<file path="src/rtl/clk_gen_ctrl.sv">
// Bring-up sequencer and pattern supervisor for the Rx divided-clock generator
// (clk10/clk20/clk40): resets, warms up, aligns a 16-phase frame, then checks it.
module clk_gen_ctrl #(
    parameter int WARMUP_CYC = 16,
    parameter int ALIGN_TMO  = 32,
    parameter int MAX_RETRY  = 3
) (
    input  logic       i_clk,
    input  logic       i_rst,
    input  logic       i_start,
    input  logic       i_stop,
    input  logic       i_clk10,
    input  logic       i_clk20,
    input  logic       i_clk40,
    output logic       o_gen_rst,
    output logic       o_gen_enb,
    output logic       o_ready,
    output logic       o_fault,
    output logic [3:0] o_phase,
    output logic       o_frame_stb,
    output logic [2:0] o_state
);

    typedef enum logic [2:0] {
        ST_OFF    = 3'd0,
        ST_RSTGEN = 3'd1,
        ST_WARMUP = 3'd2,
        ST_ALIGN  = 3'd3,
        ST_RUN    = 3'd4,
        ST_FAULT  = 3'd5
    } state_t;

    localparam int CNT_MAX = (WARMUP_CYC > ALIGN_TMO) ? WARMUP_CYC : ALIGN_TMO;
    localparam int CW      = $clog2(CNT_MAX + 1);
    localparam int RW      = $clog2(MAX_RETRY + 2);

    // Expected {clk10,clk20,clk40} per phase; phase 0 sits in the low bits.
    localparam logic [47:0] PATTERN = {
        3'b000, 3'b000, 3'b100, 3'b100, 3'b010, 3'b010, 3'b110, 3'b110,
        3'b001, 3'b001, 3'b101, 3'b101, 3'b011, 3'b011, 3'b111, 3'b111
    };

    function automatic logic [2:0] expected_trip(input logic [3:0] p);
        return PATTERN[3*int'(p) +: 3];
    endfunction

    state_t          r_state, w_state;
    logic [CW-1:0]   r_cnt, w_cnt;
    logic [RW-1:0]   r_retry, w_retry;
    logic [3:0]      r_phase, w_phase;
    logic            r_fault, w_fault;
    logic            r_ready, w_ready;
    logic            r_gen_rst, w_gen_rst;
    logic            r_gen_enb, w_gen_enb;
    logic            r_frame_stb, w_frame_stb;
    logic            r_prev_zero;
    logic            w_fault_evt;
    logic [2:0]      w_trip;
    logic [3:0]      w_phase_inc;

    assign w_trip      = {i_clk10, i_clk20, i_clk40};
    assign w_phase_inc = r_phase + 4'd1;

    // NOTE: every variable gets a default at the top so no path leaves one unassigned (no latches).
    always_comb begin
        w_state     = r_state;
        w_cnt       = r_cnt;
        w_retry     = r_retry;
        w_phase     = r_phase;
        w_fault     = r_fault;
        w_frame_stb = 1'b0;
        w_fault_evt = 1'b0;

        unique case (r_state)
            ST_OFF: begin
                if (i_start) begin
                    w_state = ST_WARMUP;
                    w_cnt   = '0;
                    w_retry = '0;
                    w_fault = 1'b0;
                end
            end
            ST_RSTGEN: begin
                if (r_cnt == CW'(1)) begin
                    w_state = ST_WARMUP;
                    w_cnt   = '0;
                end else begin
                    w_cnt = r_cnt + CW'(1);
                end
            end
            ST_WARMUP: begin
                if (r_cnt == CW'(WARMUP_CYC - 1)) begin
                    w_state = ST_ALIGN;
                    w_cnt   = '0;
                end else begin
                    w_cnt = r_cnt + CW'(1);
                end
            end
            ST_ALIGN: begin
                // The 000 -> 111 edge marks the frame wrap; this sample is phase 0.
                if (r_prev_zero && (w_trip == 3'b111)) begin
                    w_state = ST_RUN;
                    w_phase = 4'd0;
                    w_cnt   = '0;
                end else if (r_cnt == CW'(ALIGN_TMO - 1)) begin
                    w_fault_evt = 1'b1;
                end else begin
                    w_cnt = r_cnt + CW'(1);
                end
            end
            ST_RUN: begin
                if (w_trip != expected_trip(w_phase_inc)) begin
                    w_fault_evt = 1'b1;
                end else begin
                    w_phase     = w_phase_inc;
                    w_frame_stb = (w_phase_inc == 4'd15);
                    if (w_phase_inc == 4'd0)
                        w_fault = 1'b0;
                end
            end
            ST_FAULT: begin
                if (i_start) begin
                    w_state = ST_RSTGEN;
                    w_cnt   = '0;
                    w_retry = '0;
                    w_fault = 1'b0;
                end
            end
            default: w_state = ST_OFF;
        endcase

        if (w_fault_evt) begin
            w_fault = 1'b1;
            w_cnt   = '0;
            w_phase = 4'd0;
            if (r_retry < RW'(MAX_RETRY)) begin
                w_retry = r_retry + RW'(1);
                w_state = ST_RSTGEN;
            end else begin
                w_state = ST_FAULT;
            end
        end

        if (i_stop) begin
            w_state     = ST_OFF;
            w_fault     = 1'b0;
            w_cnt       = '0;
            w_phase     = 4'd0;
            w_frame_stb = 1'b0;
        end

        // Generator controls and ready follow the state being entered, so they are registered.
        w_gen_enb = (w_state == ST_WARMUP) || (w_state == ST_ALIGN) || (w_state == ST_RUN);
        w_gen_rst = !w_gen_enb;
        w_ready   = (w_state == ST_RUN);
    end

    // NOTE: sequential state uses non-blocking assignments so all registers update together.
    always_ff @(posedge i_clk or posedge i_rst) begin
        if (i_rst) begin
            r_state     <= ST_OFF;
            r_cnt       <= '0;
            r_retry     <= '0;
            r_phase     <= 4'd0;
            r_fault     <= 1'b0;
            r_ready     <= 1'b0;
            r_gen_rst   <= 1'b1;
            r_gen_enb   <= 1'b0;
            r_frame_stb <= 1'b0;
            r_prev_zero <= 1'b0;
        end else begin
            r_state     <= w_state;
            r_cnt       <= w_cnt;
            r_retry     <= w_retry;
            r_phase     <= w_phase;
            r_fault     <= w_fault;
            r_ready     <= w_ready;
            r_gen_rst   <= w_gen_rst;
            r_gen_enb   <= w_gen_enb;
            r_frame_stb <= w_frame_stb;
            r_prev_zero <= (w_trip == 3'b000);
        end
    end

    assign o_state     = r_state;
    assign o_gen_rst   = r_gen_rst;
    assign o_gen_enb   = r_gen_enb;
    assign o_ready     = r_ready;
    assign o_fault     = r_fault;
    assign o_phase     = r_phase;
    assign o_frame_stb = r_frame_stb;

endmodule

</file>
<file path="config.mk">
export PLATFORM = asap7
export DESIGN_NAME = clk_gen_ctrl
export DESIGN_NICKNAME = d
export VERILOG_FILES = /design/src/rtl/clk_gen_ctrl.sv
export SDC_FILE = /design/constraint.sdc
export NUM_CORES = 1
export LEC_CHECK = 0
export BUFFER_PORTS_ARGS = -buffer_cell BUFx2_ASAP7_75t_R
export CAP_MARGIN = 10
export CORE_ASPECT_RATIO = 0.75
export CORE_MARGIN = 1
export CORE_UTILIZATION = 44
export CORNER = BC
export DETAILED_ROUTE_END_ITERATION = 7
export SKIP_CTS_REPAIR_TIMING = 1
export SLEW_MARGIN = 0
export SYNTH_ARGS = -nofsm -noshare
export SYNTH_HDL_FRONTEND = slang
export SYNTH_SLANG_ARGS = --single-unit
</file>
<file path="constraint.sdc">
# times in ps, capacitances in fF
create_clock -name i_clk -period 275 [get_ports i_clk]
set_input_delay 27.5 -clock i_clk [delete_from_list [all_inputs] [get_ports i_clk]]
set_output_delay 27.5 -clock i_clk [all_outputs]
set_load 1 [all_outputs]
</file>
# == Yosys cells after proc, flatten, opt, wreduce, memory -nomap -nowiden ==
# Index checks and enable logic that the tools add are counted.
# totals
regBits,22
inputBits,7
# op_classes
n_eq_ne,19
n_shift,1
add_sub_neg,3
muxes,39
n_lt_le_gt_ge,1
n_mul,1
n_reduce_logical,14
# op_table
operator,n
$shiftx 48x7->3 const A,1
$mux 6,7
$mux 3,12
$pmux 6 s4,1
$pmux 3 s6,1
$mux 4,4
$eq 3x2->1 const B,4
$eq 3x3->1 const B,4
$ne 4x4->1 const B,3
$mux 1,11
$pmux 4 s2,1
$reduce_bool 4->1,2
$add 6x1->6 const B,1
$eq 6x1->1 const B,1
$eq 6x4->1 const B,1
$eq 6x5->1 const B,1
$logic_not 3->1,2
$mul 2x4->6 const A,1
$reduce_and 3->1,2
$reduce_bool 6->1,1
$ne 5x5->1 const B,1
$add 4x1->4 const B,1
$eq 4x4->1 const B,1
$logic_not 4->1,1
other kinds (11),13

# == Logic depth before layout (Yosys ltp) ==
# Gate-level depths: netlist of the first run.
# depth
ltp_word,12
depth_mapped,8
mapped_depth_nobuf,6

# == Worst setup path after synthesis of the first run ==
# No wires, ideal clock.
# synth_timing
path_kind,register to register
from,register r_cnt[1]
to,register r_state[2] (netlist: o_state[2])
path_stages_with_launch,7
setup_ps,6.0
required_ps,269.0
setup_slack_ps,70.1
arrival_time_ps,198.9
synth_period_minus_slack_ps,204.9
cell_sequence,DFFASRHQNx1 -> OR4x1 -> OR3x2 -> OR3x1 -> BUFx6f -> AO21x1 -> OA211x2
# synth_via
elab_chain_cells,6
# synth_rtl
item,line_no,text
from (decl),48,"logic [CW-1:0] r_cnt, w_cnt;"
from (signal assigned),173,r_cnt <= w_cnt;
$eq 6x5->1,105,end else if (r_cnt == CW'(ALIGN_TMO - 1)) begin
$mux 1,105,
$mux 1,101,if (r_prev_zero && (w_trip == 3'b111)) begin
$pmux 1 s2,74,unique case (r_state)
$mux 3 (*),132,if (w_fault_evt) begin
$mux 3 (*),144,if (i_stop) begin
named net w_state[2],47,"state_t r_state, w_state;"
to (signal assigned),172,r_state <= w_state;
to (decl),47,
# The timed path passes the listed nets; every way through them passes the cells marked *.
# A chain may end at the register's enable or synchronous reset.

# == Worst setup path after layout of the first run ==
# Ends and elaborated chain as after synthesis.

==> results of run 1 <==
==> through the flow <==
step | worst slack, ps | std cells | utilization, % | hold WS (ps) | power, W
finish | 46.37 | 252 | 52.77 | 6.370 | 0.0001661
global route | 38.67 | 252 | 52.77 | 5.585 | 0.0001728
CTS | 46.17 | 251 | 52.62 | 0.5175 | 0.0001671
detailed placement | 50.71 | 247 | 52.02 | 43.47 | 0.0001097
global placement | 52.66 | 247 | 52.02 | 43.33 | 0.0001095
floorplan | 70.09 | 191 | - | 30.42 | 0.0001028
==> metal layers <==
layer / GRT usage [%] / vias to the layer above / part of all wire (%)
M1: - / 647 / -
M6: 0 / 0 / 0
M7: 0 / - / 0
M4: 2.204 / 10 / 10
M3: 11.88 / 103 / 45
M5: 1.074 / 0 / 1.6
M2: 17.22 / 918 / 43
==> logic make-up after synthesis <==
family                 after synthesis  synth area share (%)
AO/OA/AOI/OAI                       46                 23.86
XOR/XNOR                             4                 2.868
buffers and inverters               37                 9.844
flip-flops                          22                 37.29
other                                1                0.1956
AND/OR/NAND/NOR                     60                 25.95
==> power by group through the flow <==
stage               clock network, W  logic [W]  registers, W
floorplan                          0  0.0000270     0.0000758
global placement                   0  0.0000325     0.0000770
detailed placement                 0  0.0000326     0.0000770
CTS                        0.0000597  0.0000327     0.0000747
global route               0.0000631  0.0000349     0.0000749
finish                     0.0000584  0.0000330     0.0000747
==> cells in the final DEF, fill, tap and decap left out, types with 4 or more instances in the layout <==
master and instances:
INVx1_ASAP7_75t_R 25, NAND2x1_ASAP7_75t_R 7, NOR2x1_ASAP7_75t_R 7, AND2x2_ASAP7_75t_R 7, OA21x2_ASAP7_75t_R 6, AND5x1_ASAP7_75t_R 5, OAI21x1_ASAP7_75t_R 7, OR3x1_ASAP7_75t_R 6
AO21x1_ASAP7_75t_R 14, OR4x1_ASAP7_75t_R 4, DFFASRHQNx1_ASAP7_75t_R 22, BUFx2_ASAP7_75t_R 22, OA211x2_ASAP7_75t_R 4, TIEHIx1_ASAP7_75t_R 22, AND3x1_ASAP7_75t_R 10
==> state kept, by name (all words and copies together), names as in the netlist <==
signal       flops
r_cnt            6
o_phase          4
o_state          3
r_retry          3
o_fault          1
o_frame_stb      1
o_gen_enb        1
o_gen_rst        1
o_ready          1
r_prev_zero      1
==> cell type report <==
cell class / count / area [um^2]
Sequential cell: 22 / 8.340
Inverter: 29 / 1.341
Timing Repair Buffer: 21 / 1.560
Fill cell: 271 / 22.88
Multi-Input combinational cell: 110 / 11.78
Tap cell: 44 / 1.283
Clock buffer: 3 / 0.2187
Tie cell: 22 / 0.9623
Clock inverter: 1 / 0.07290
==> worst max path at each step <==
| stage | start | to | slack (ps) | cells after the start |
|---|---|---|---|---|
| floorplan | r_cnt[1] | o_state[2] | 70 | 6 |
| global placement | r_cnt[1] | o_state[2] | 53 | 5 |
| detailed placement | o_phase[0] | o_gen_enb | 51 | 6 |
| CTS | r_cnt[1] | o_state[2] | 46 | 5 |
| global route | r_cnt[1] | o_state[2] | 39 | 5 |
| finish | r_cnt[1] | o_state[2] | 46 | 5 |
==> critical path: stages, from the launching register on <==
cell,delay [ps]
DFFASRHQNx1_ASAP7_75t_R,60
OR4x1_ASAP7_75t_R,41
OR3x2_ASAP7_75t_R,31
OR3x1_ASAP7_75t_R,40
AO21x1_ASAP7_75t_R,25
OA211x2_ASAP7_75t_R,27
==> results summary, run 1 <==
The maximum number of pins on one net before global-route repair came out at 23. The remaining antenna violation count after routing is 0. The tree built by TritonCTS fans out to 22 sinks. The capture point of the worst reg-to-reg path is o_state[2]. The post-DP HPWL came out at 335.7 um.

The transition time of the tightest slew-check pin came out at 68.65 ps. The number of warnings printed during yosys synthesis is 1. The number of search-and-repair iterations in the first detailed-routing pass came out at 4.

The largest fanout on the critical path came out at 9. The unique cell type count in the Yosys netlist is 40. For this design the top-level I/O count stands at 19. The number of vias after detailed routing came out at 1678.

STA puts the critical path data required time at 309 ps. The share of synthesized area in the top cell type comes to 37.29%. The synthesized flop and latch total is 22. The critical setup path kind is flip-flop to flip-flop. The number of global-route vias before repair came out at 1523. The worst-case reg-to-reg path depth came out at 5.

The number of hold violations in the final report came out at 0. The post-synthesis average cell area came out at 0.1316 um^2. Setup repair after global routing left no endpoint under its margin. Buffers placed on the I/O ports in this run total 18.

Yosys attributes the largest share of cell area to DFFASRHQNx1_ASAP7_75t_R 37%, AO21x1_ASAP7_75t_R 5.5%, INVx1_ASAP7_75t_R 4.9%. The standard cell area after detailed placement is 25.19 um^2. CTS placed an instance of BUFx2_ASAP7_75t_R at the clock tree root. The fmax came out at 4374 MHz. The sequential element share of the synthesized area is 37.29%. The worst setup path is captured at a flip-flop. The worst path uses 83.14% of the clock period. After floorplanning, the core was divided into 22 placement rows. The final clock skew is 3.637 ps. The fraction of power consumed by the clock network came out at 35.1%. The sequential fraction of design power is 45.0%. Summed over all cells, the static leakage comes to 12.91 nW. In the post-synthesis netlist, the cell with the most instances is INVx1_ASAP7_75t_R.

The routed via count divided by cell count came out at 6.659. The minimum period implied by the final worst setup slack is 228.6 ps. The post-detailed-route DRC marker count came out at 0. The routed length on M3 came out at 191 um. The buffer depth of the longest clock path came out at 2. The wire length reported by the detailed router came out at 429 um. The floorplan die area came out at 83.64 um^2.

For this block, the initial DRC count from the detailed router was 54. In this run the power density over the cells is 6497 nW/um^2. TritonCTS built the clock tree. The number of pins with negative max-slew slack in the final report is 0. The arrival time of the worst setup path is 263 ps. Setup violations remaining at the end of the flow were counted as 0.

The overflow left after global routing came out at 0. The final-layout setup total negative slack came out at 0 ps. The core footprint is 48.43 um^2. The slack of the worst reg-to-reg path came out at 46 ps.

The height of the die is 8.174 um. The internal power contribution came out at 0.0001026 W. The peak ir drop on the vdd network is 2416 uV. Counting every instance in the synthesized netlist gives 170.

Net switching is 38.21% of the power. DFFASRHQNx1_ASAP7_75t_R takes more of the synthesized area than any other cell. The CTS buffer count is 3. Of all flip-flops after synthesis, the portion carrying an async set or reset was 100.0%. The worst setup path is launched from a flip-flop. The post-route cell area came out at 25.56 um^2. Dividing the detail-routed wire length by the instance count gives 1.702 um. The total global routing track utilization is 6.589%. The post-synthesis instance area is 22.37 um^2. The net switching power is 0.00006346 W. The worst register-to-register path begins at r_cnt[1]. The most instantiated flip-flop cell in the synthesis netlist is DFFASRHQNx1_ASAP7_75t_R.

The run finished with clean final reports. The initial cell density of the core came out at 46.18%. In the final layout, the share of cells above drive strength 1 is 30.29%. The wire length on M2 is 185 um. The synthesis-to-finish area growth came out at 14.27%. The global-route wire length before repair came out at 710 um. CTS built an H-tree with a depth of 1. Combinational logic is responsible for 19.9% of the overall power. The min-delay analysis places its worst path in the category input pin to async pin. The clock transition at the registers of the reported paths is 31 ps. The worst pin sits at a relative slew slack of 78.55%. After synthesis, the most frequently instantiated cells are 25 x INVx1_ASAP7_75t_R, 22 x DFFASRHQNx1_ASAP7_75t_R, 14 x AO21x1_ASAP7_75t_R, 10 x AND3x1_ASAP7_75t_R. The clock latency reported for the late side of the worst-skew pair is 37 ps.

The routed wire length on M4 came out at 45 um. 0 antenna diodes ended up in the layout. The net count of the finished layout is 216. The tool flagged a number of max-cap violations equal to 0. The congestion estimate from routability-driven global placement came to 0.5378.

The die is 10.23 um wide.
Power figures use the tool's default switching activity.
==> run 2, diff against run 1 <==
Settings changed: ABC_AREA from default to 1, PLACE_DENSITY from default to 0.67.
Clock period 275 ps to 195 ps, I/O delays scaled along.
==> run 2 against run 1 <==
Against the previous run: the flow now finishes with violations (negative setup slack); flip-flop and latch count did not move; worst setup slack got worse by 85 ps; register-to-register slack got worse by 85 ps; combinational power rose by 92%; global-route usage fell by 0.30 points; area after synthesis fell by 1.4%; wire length fell by 6.1%; sequential power rose by 39%; hold slack got worse by 5.5 ps; die area fell by 1.1%; highest routed layer unchanged.
==> results summary, run 2 <==
The standard cell area after detailed placement came to 29.22 um^2 (was 25.19 um^2). The peak ir drop on the vdd network is 4176 uV (was 2416 uV). The top cell family by delay on the critical path is simple AND/OR/NAND/NOR gates (unchanged). Most common library cells after synthesis: 40 x INVx1_ASAP7_75t_R, 22 x DFFASRHQNx1_ASAP7_75t_R, 17 x NAND2x1_ASAP7_75t_R, 11 x OAI21x1_ASAP7_75t_R, 9 x NOR2x1_ASAP7_75t_R (was 25 x INVx1_ASAP7_75t_R, 22 x DFFASRHQNx1_ASAP7_75t_R, 14 x AO21x1_ASAP7_75t_R, 10 x AND3x1_ASAP7_75t_R).

The detailed-route wire length per cell came out at 1.348 um (was 1.702 um). The worst-case reg-to-reg path depth is 13 (was 5). The number of global-route vias before repair came to 1524 (was 1523). The critical path capture point type is a flip-flop (unchanged). The transition time of the tightest slew-check pin is 121.7 ps (was 68.65 ps). The number of hold violations in the final report came to 0 (unchanged). The register containing the most flip-flops in the final layout is r_cnt (unchanged). The remaining antenna violation count after routing is 0 (unchanged). The sequential element share of the synthesized area is 37.83% (was 37.29%).

The post-synthesis instance area came out at 22.05 um^2 (was 22.37 um^2). The multi-input logic area came to 11.74 um^2 (was 11.78 um^2). The type of the most critical hold path is input pin to flip-flop (was input pin to async pin). The cell with the largest stage delay on the worst path is DFFASRHQNx1_ASAP7_75t_R (unchanged). The synthesized flop and latch total came out at 22 (unchanged). The area fraction of the dominant cell type after synthesis came out at 37.83% (was 37.29%). The floorplan die width is 10.17 um (was 10.23 um). The required time of the critical path came out at 218 ps (was 309 ps). The total of max-cap violations came out at 0 (unchanged). The number of warnings printed during yosys synthesis came out at 1 (unchanged).

The core footprint came out at 48.11 um^2 (was 48.43 um^2). The number of placement rows is 22 (unchanged). The wire length reported by the detailed router came out at 403 um (was 429 um). The number of filler cells placed in the layout is 275 (was 271). Most area-consuming cells after synthesis: DFFASRHQNx1_ASAP7_75t_R 38%, INVx1_ASAP7_75t_R 7.9%, NAND2x1_ASAP7_75t_R 6.7% (was DFFASRHQNx1_ASAP7_75t_R 37%, AO21x1_ASAP7_75t_R 5.5%, INVx1_ASAP7_75t_R 4.9%).

The number of vias after detailed routing is 1641 (was 1678). The final clock skew came out at 4.314 ps (was 3.637 ps). The number of input and output port buffers inserted came to 18 (unchanged). Critical-path cell list: BUFx6f > NOR2x2 > BUFx3 > NAND2x1 > NAND3x1 > AOI21x1 > NAND2x1 > AOI21x1 > NAND2x2 > BUFx3 > NOR3x1 > OAI21x1 > NAND2x1 (was OR4x1 > OR3x2 > OR3x1 > AO21x1 > OA211x2).

The overall power of the completed layout is 0.0002466 W (was 0.0001661 W). The final reports fail on negative setup slack. The final clock period utilization by the worst path is 119.7% (was 83.14%). The total number of nets in the final design is 263 (was 216).

The startpoint kind of the worst setup timing path is a flip-flop (unchanged). RSZ-0062 raised after global routing: true (was false). The arrival time of the worst setup path is 256 ps (was 263 ps). The power density over the cells is 8261 nW/um^2 (was 6497 nW/um^2). The post-synthesis average cell area came out at 0.1289 um^2 (was 0.1316 um^2). The most used standard cell by instance count after synthesis is INVx1_ASAP7_75t_R (unchanged). The global-route wire length before repair came out at 663 um (was 710 um). The worst hold path depth came out at 3. The largest fanout on the critical path is 4 (was 9). The leading area contributor after synthesis is DFFASRHQNx1_ASAP7_75t_R (unchanged). The post-detailed-route DRC marker count is 0 (unchanged). The clock transition at the registers of the reported paths came out at 31 ps (about the same). The clock latency reported for the late side of the worst-skew pair is 37 ps (about the same). The detailed router's first-iteration violation count was 34 (was 54). The origin of the critical flop-to-flop path is o_phase[1] (was r_cnt[1]). The final number of setup-violating endpoints is 19 (was 0). The post-route cell area is 29.85 um^2 (was 25.56 um^2). The utilization of the core after routing came out at 62.03% (was 52.77%). The TritonCTS clock tree is done (unchanged). The synthesis-to-finish area growth came out at 35.38% (was 14.27%). The deepest level of the CTS H-tree is 1 (unchanged). The unique cell type count in the Yosys netlist is 32 (was 40). The number of search-and-repair iterations in the first detailed-routing pass is 3 (was 4).

The fmax was 4286 MHz (was 4374 MHz). The flip-flop count of the largest register after layout is 6 (unchanged). The floorplan die area came out at 82.71 um^2 (was 83.64 um^2). The peak per-stage delay on the critical path came to 46 ps (was 60 ps). The height of the die is 8.130 um (was 8.174 um). The slack of the worst reg-to-reg path was -38 ps (was 46 ps).

The share of final-layout standard cells stronger than drive strength 1 is 40.39% (was 30.29%). The startpoint identified for the worst hold timing path is i_clk10. The antenna diode instance count was 0 (unchanged). The worst setup margin is -38.32 ps (was 46.37 ps).

The most numerous cell type found on the critical path is NAND2x1_ASAP7_75t_R. The fraction of registers with async set/reset is 100.0% (unchanged). The most instantiated flip-flop cell in the synthesis netlist is DFFASRHQNx1_ASAP7_75t_R (unchanged). The count of boundary I/O pins came to 19 (unchanged). The overflow left after global routing came out at 0 (unchanged). The cell at the root of the clock tree was BUFx2_ASAP7_75t_R (unchanged). The weighted congestion at the end of routability-driven global placement came out at 0.5058 (was 0.5378). The initial cell density of the core is 45.82% (was 46.18%). The critical setup path kind was flip-flop to flip-flop (unchanged). The static power due to leakage is 18.33 nW (was 12.91 nW). The normalized max-slew margin is 61.98% (was 78.55%). The register area came out at 8.340 um^2 (unchanged). The end point of the worst hold path is r_prev_zero.

The number of standard cells after synthesis is 171 (was 170). The maximum number of pins on one net before global-route repair was 20 (was 23). The commonest non-fill, non-tap cell in the layout was BUFx3_ASAP7_75t_R (was INVx1_ASAP7_75t_R).

The number of sinks handled by clock tree synthesis is 22 (unchanged). The routed via count divided by cell count is 5.488 (was 6.659). The total global routing track utilization is 6.285% (was 6.589%).

The number of pins with negative max-slew slack in the final report came out at 0 (unchanged). The post-DP HPWL came out at 344.2 um (was 335.7 um). Commonest cells after routing, fill and taps aside: 41 x BUFx3_ASAP7_75t_R, 35 x INVx1_ASAP7_75t_R, 22 x BUFx2_ASAP7_75t_R, 22 x DFFASRHQNx1_ASAP7_75t_R, 22 x TIEHIx1_ASAP7_75t_R (was 25 x INVx1_ASAP7_75t_R, 22 x BUFx2_ASAP7_75t_R, 22 x DFFASRHQNx1_ASAP7_75t_R, 22 x TIEHIx1_ASAP7_75t_R, 14 x AO21x1_ASAP7_75t_R). The combined buffer and inverter count along the critical path came out at 3 (was 0).

The buffer depth of the longest clock path came to 2 (unchanged). The minimum period implied by the final worst setup slack is 233.3 ps (was 228.6 ps). The CTS buffer count is 3 (unchanged).

The capture point of the worst reg-to-reg path is o_fault (was o_state[2]). Result of the run: finished with violations (was complete, no violations).
==> run 2: changes by cell type in the layout (fill, tap and decap cells not counted), moves of 6 or more <==
cell                 delta
OR3x1_ASAP7_75t_R       -6
NAND2x1_ASAP7_75t_R     +8
NOR2x2_ASAP7_75t_R      +6
INVx1_ASAP7_75t_R      +10
AO21x1_ASAP7_75t_R     -10
BUFx3_ASAP7_75t_R      +39
==> run 2: worst min-delay path: stages <==
cell                delay, ps
BUFx2_ASAP7_75t_R          12
INVx1_ASAP7_75t_R           8
AND3x1_ASAP7_75t_R         13
==> run 2: logic make-up (layout without fill, tap and decap cells) <==
| group | Yosys count | count (layout) | synth area share [%] |
|---|---|---|---|
| and+or+nand+nor | 70 | 70 | 33.93 |
| buffers and inverters | 45 | 108 | 10.19 |
| AOI/OAI and AO/OA | 29 | 29 | 14.81 |
| DFF | 22 | 22 | 37.83 |
| xor gates and xnor gates | 4 | 4 | 3.042 |
| other | 1 | 22 | 0.1984 |
==> run 2: power breakdown <==
group	switching, W	internal [W]
clock	0.0000549	0.0000240
combinational	0.0000371	0.0000261
sequential	0.00000221	0.000102
total	0.0000942	0.000152
==> run 2: layout make-up <==
class                           count  share of cell area, %
Sequential cell                    22                  27.94
Clock buffer                        3                 0.7328
Tie cell                           22                  3.224
Timing Repair Buffer               62                  17.64
Multi-Input combinational cell    103                  39.33
Clock inverter                      1                 0.2443
Inverter                           42                  6.595
Tap cell                           44                  4.299
==> run 2: worst max-delay path by stage <==
stage | startpoint | to | slack, ps | cells after the start
floorplan | o_phase[2] | o_gen_rst | -31 | 10
detailed placement | o_phase[0] | o_gen_enb | -35 | 11
CTS | o_phase[0] | o_gen_enb | -38 | 11
global placement | o_phase[0] | o_gen_enb | -33 | 11
global route | o_phase[0] | o_gen_rst | -46 | 10
finish | o_phase[1] | o_fault | -38 | 13
==> run 2: per-layer routing <==
layer  routed length [um]  track usage (%)
M4                     30            1.970
M6                      0                0
M5                     10            1.442
M7                      0                0
M3                    180            11.40
M2                    181            16.04
==> run 2: through the flow <==
stage | worst slack (ps) | hold WS, ps | cells | setup TNS (ps)
6_report | -38.32 | 0.9127 | 299 | -606.6
5_1_grt | -45.79 | 1.377 | 299 | -755.1
4_1_cts | -38.10 | -4.191 | 296 | -583.1
3_5_place_dp | -34.97 | 38.48 | 292 | -520.0
3_3_place_gp | -33.13 | 38.68 | 292 | -476.5
2_1_floorplan | -31.15 | 23.96 | 192 | -325.4
==> run 3, diff against run 2 <==
Settings changed: HOLD_SLACK_MARGIN from default to 6.0, RECOVER_POWER from default to 50, SLEW_MARGIN 0 to default.
==> run 3 against run 2 <==
Against the previous run: the run still ends with negative setup slack unresolved; power rose by 0.53%; final cell count up 1.3%; sequential share of layout area shrank 0.27 points; register-to-register slack is essentially flat; via count is 0.30% higher; first-iteration DRC count grew 21%; die area unchanged; global-route usage did not move; core utilization rose by 0.61 points; largest power group unchanged.
==> results summary, run 3 (synthesized netlist as in run 2, its figures left out) <==
Result of the run: finished with violations (unchanged). Violated checks: negative setup slack (unchanged). The number of filler cells placed in the layout came out at 276 (was 275). The sequential fraction of design power was 42.2% (was 42.4%).

The critical path capture point type is a flip-flop (unchanged). The flip-flop count of the largest register after layout came to 6 (unchanged). The number of non-filler instances in the completed layout was 303 (was 299). The maximum number of pins on one net before global-route repair came out at 20 (unchanged). The type of the most critical hold path was input pin to flip-flop (unchanged). The power density over the cells came out at 8224 nW/um^2 (was 8261 nW/um^2). The final number of setup-violating endpoints was 19 (unchanged). The CTS buffer count is 3 (unchanged). The TritonCTS clock tree was done (unchanged).

Commonest cells after routing, fill and taps aside: 41 x BUFx3_ASAP7_75t_R, 35 x INVx1_ASAP7_75t_R, 26 x BUFx2_ASAP7_75t_R (was 41 x BUFx3_ASAP7_75t_R, 35 x INVx1_ASAP7_75t_R, 22 x BUFx2_ASAP7_75t_R, 22 x DFFASRHQNx1_ASAP7_75t_R, 22 x TIEHIx1_ASAP7_75t_R). The overflow left after global routing was 0 (unchanged). The floorplan die width was 10.17 um (unchanged). The weighted congestion at the end of routability-driven global placement is 0.5058 (unchanged). The initial cell density of the core is 45.82% (unchanged).

The post-DP HPWL is 344.2 um (unchanged). The share of total power consumed by net switching came out at 38.03% (was 38.21%). The worst slack after detailed placement came out at -34.97 ps (unchanged). The detailed router's first-iteration violation count is 41 (was 34).

The number of placement rows came to 22 (unchanged). The startpoint kind of the worst setup timing path is a flip-flop (unchanged). The static power due to leakage is 18.51 nW (was 18.33 nW). The antenna diode instance count is 0 (unchanged). The worst setup margin was -38.48 ps (was -38.32 ps). The share of final-layout standard cells stronger than drive strength 1 came to 41.31% (was 40.39%). The post-detailed-route DRC marker count is 0 (unchanged). The number of pins with negative max-slew slack in the final report is 0 (unchanged). The height of the die was 8.130 um (unchanged).

The combinational power share came out at 26.1% (was 25.7%). The number of global-route vias before repair came to 1524 (unchanged). The final clock skew came out at 4.263 ps (was 4.314 ps).

The count of boundary I/O pins came out at 19 (unchanged). The required time of the critical path came out at 218 ps (about the same). The commonest non-fill, non-tap cell in the layout is BUFx3_ASAP7_75t_R (unchanged). The core footprint is 48.11 um^2 (unchanged). The detailed-route wire length per cell came to 1.330 um (was 1.348 um). The number of vias after detailed routing is 1646 (was 1641).

The number of search-and-repair iterations in the first detailed-routing pass is 3 (unchanged). The fmax came out at 4283 MHz (was 4286 MHz). The number of sinks handled by clock tree synthesis is 22 (unchanged).

The largest fanout on the critical path is 4 (unchanged). The total global routing track utilization came out at 6.285% (unchanged). The minimum period implied by the final worst setup slack came out at 233.5 ps (was 233.3 ps). The total of max-cap violations is 0 (unchanged).

The internal power contribution came out at 0.0001536 W (was 0.0001523 W). RSZ-0062 raised after global routing: true (unchanged). The number of input and output port buffers inserted came to 18 (unchanged). The global-route wire length before repair came out at 663 um (unchanged).

The register containing the most flip-flops in the final layout is r_cnt (unchanged). The transition time of the tightest slew-check pin is 120.6 ps (was 121.7 ps). The net switching power is 0.00009426 W (was 0.00009420 W). The routed via count divided by cell count came out at 5.432 (was 5.488). The utilization of the core after routing is 62.64% (was 62.03%). The final-layout setup total negative slack came to -610.4 ps (was -606.6 ps).

The number of hold violations in the final report came out at 0 (unchanged). The fraction of power consumed by the clock network came out at 31.7% (was 32.0%). The wire length reported by the detailed router came out at 403 um (unchanged).

The total number of nets in the final design is 267 (was 263). The clock transition at the registers of the reported paths was 31 ps (about the same). The peak ir drop on the vdd network is 4177 uV (was 4176 uV). The buffer depth of the longest clock path came out at 2 (unchanged). The deepest level of the CTS H-tree is 1 (unchanged). The floorplan die area is 82.71 um^2 (unchanged).

The clock latency reported for the late side of the worst-skew pair came out at 37 ps (about the same). The final clock period utilization by the worst path came to 119.7% (about the same). The cell at the root of the clock tree is BUFx2_ASAP7_75t_R (unchanged). The normalized max-slew margin is 62.33% (was 61.98%). The arrival time of the worst setup path is 256 ps (about the same). The synthesis-to-finish area growth came out at 36.71% (was 35.38%). The critical setup path kind is flip-flop to flip-flop (unchanged). The total placed cells including tap cells came out at 292 (unchanged).

The remaining antenna violation count after routing is 0 (unchanged).
run 3: area by class of cell:
cell class              instances  area, um^2  share of cell area, %
clock buffers                   3      0.2187                 0.7257
clock inverters                 1     0.07290                 0.2419
inverters                      42       1.968                  6.531
multi-input cells             103       11.74                  38.95
flip-flops and latches         22       8.340                  27.67
well taps                      44       1.283                  4.257
tie cells                      22      0.9623                  3.193
repair buffers                 66       5.555                  18.43
run 3: metal layers:
metal	routed length, um	vias to the layer above	GRT usage [%]	share of wire (%)
M1	-	690	-	-
M2	183	887	16.04	45
M3	181	58	11.40	45
M4	27	11	1.970	6.7
M5	10	0	1.442	2.5
M6	0	0	0	0
M7	0	-	0	0
run 3: worst max-delay path, stage by stage (launching register included):
cell and delay (ps):
DFFASRHQNx1_ASAP7_75t_R 46, BUFx6f_ASAP7_75t_R 16, NOR2x2_ASAP7_75t_R 11, BUFx3_ASAP7_75t_R 16, NAND2x1_ASAP7_75t_R 9, NAND3x1_ASAP7_75t_R 9
AOI21x1_ASAP7_75t_R 10, NAND2x1_ASAP7_75t_R 10, AOI21x1_ASAP7_75t_R 26, NAND2x2_ASAP7_75t_R 17, BUFx3_ASAP7_75t_R 18, NOR3x1_ASAP7_75t_R 10
OAI21x1_ASAP7_75t_R 8, NAND2x1_ASAP7_75t_R 9
run 3: path summary, 6_finish.rpt:
kind,start,cells past startpoint,end,slack (ps)
setup reg to reg,o_phase[1],13,o_fault,-38
setup / recovery,o_phase[1],13,o_fault,-38
hold / removal,i_clk10,4,r_prev_zero,13
hold reg to reg,r_cnt[5],1,r_cnt[5],41
max in group asynchronous,i_rst,4,r_prev_zero,125
min in group asynchronous,i_rst,3,o_ready,16
run 3: power groups by stage:
stage / Combinational (W) / Clock [W] / Sequential, W
after global placement: 0.0000625 / 0 / 0.000108
after global routing: 0.0000682 / 0.0000841 / 0.000105
after floorplan: 0.0000422 / 0 / 0.000109
final: 0.0000648 / 0.0000786 / 0.000104
after CTS: 0.0000628 / 0.0000802 / 0.000105
after detailed placement: 0.0000627 / 0 / 0.000108
run 3: through the flow:
stage                     total power, W  cell area (um^2)  hold slack, ps
after floorplan                0.0001513             23.27           23.96
after global placement         0.0001704             29.22           38.68
after detailed placement       0.0001705             29.22           38.48
after CTS                      0.0002475             29.51          -4.191
after global routing           0.0002571             30.14           13.21
final                          0.0002479             30.14           13.22
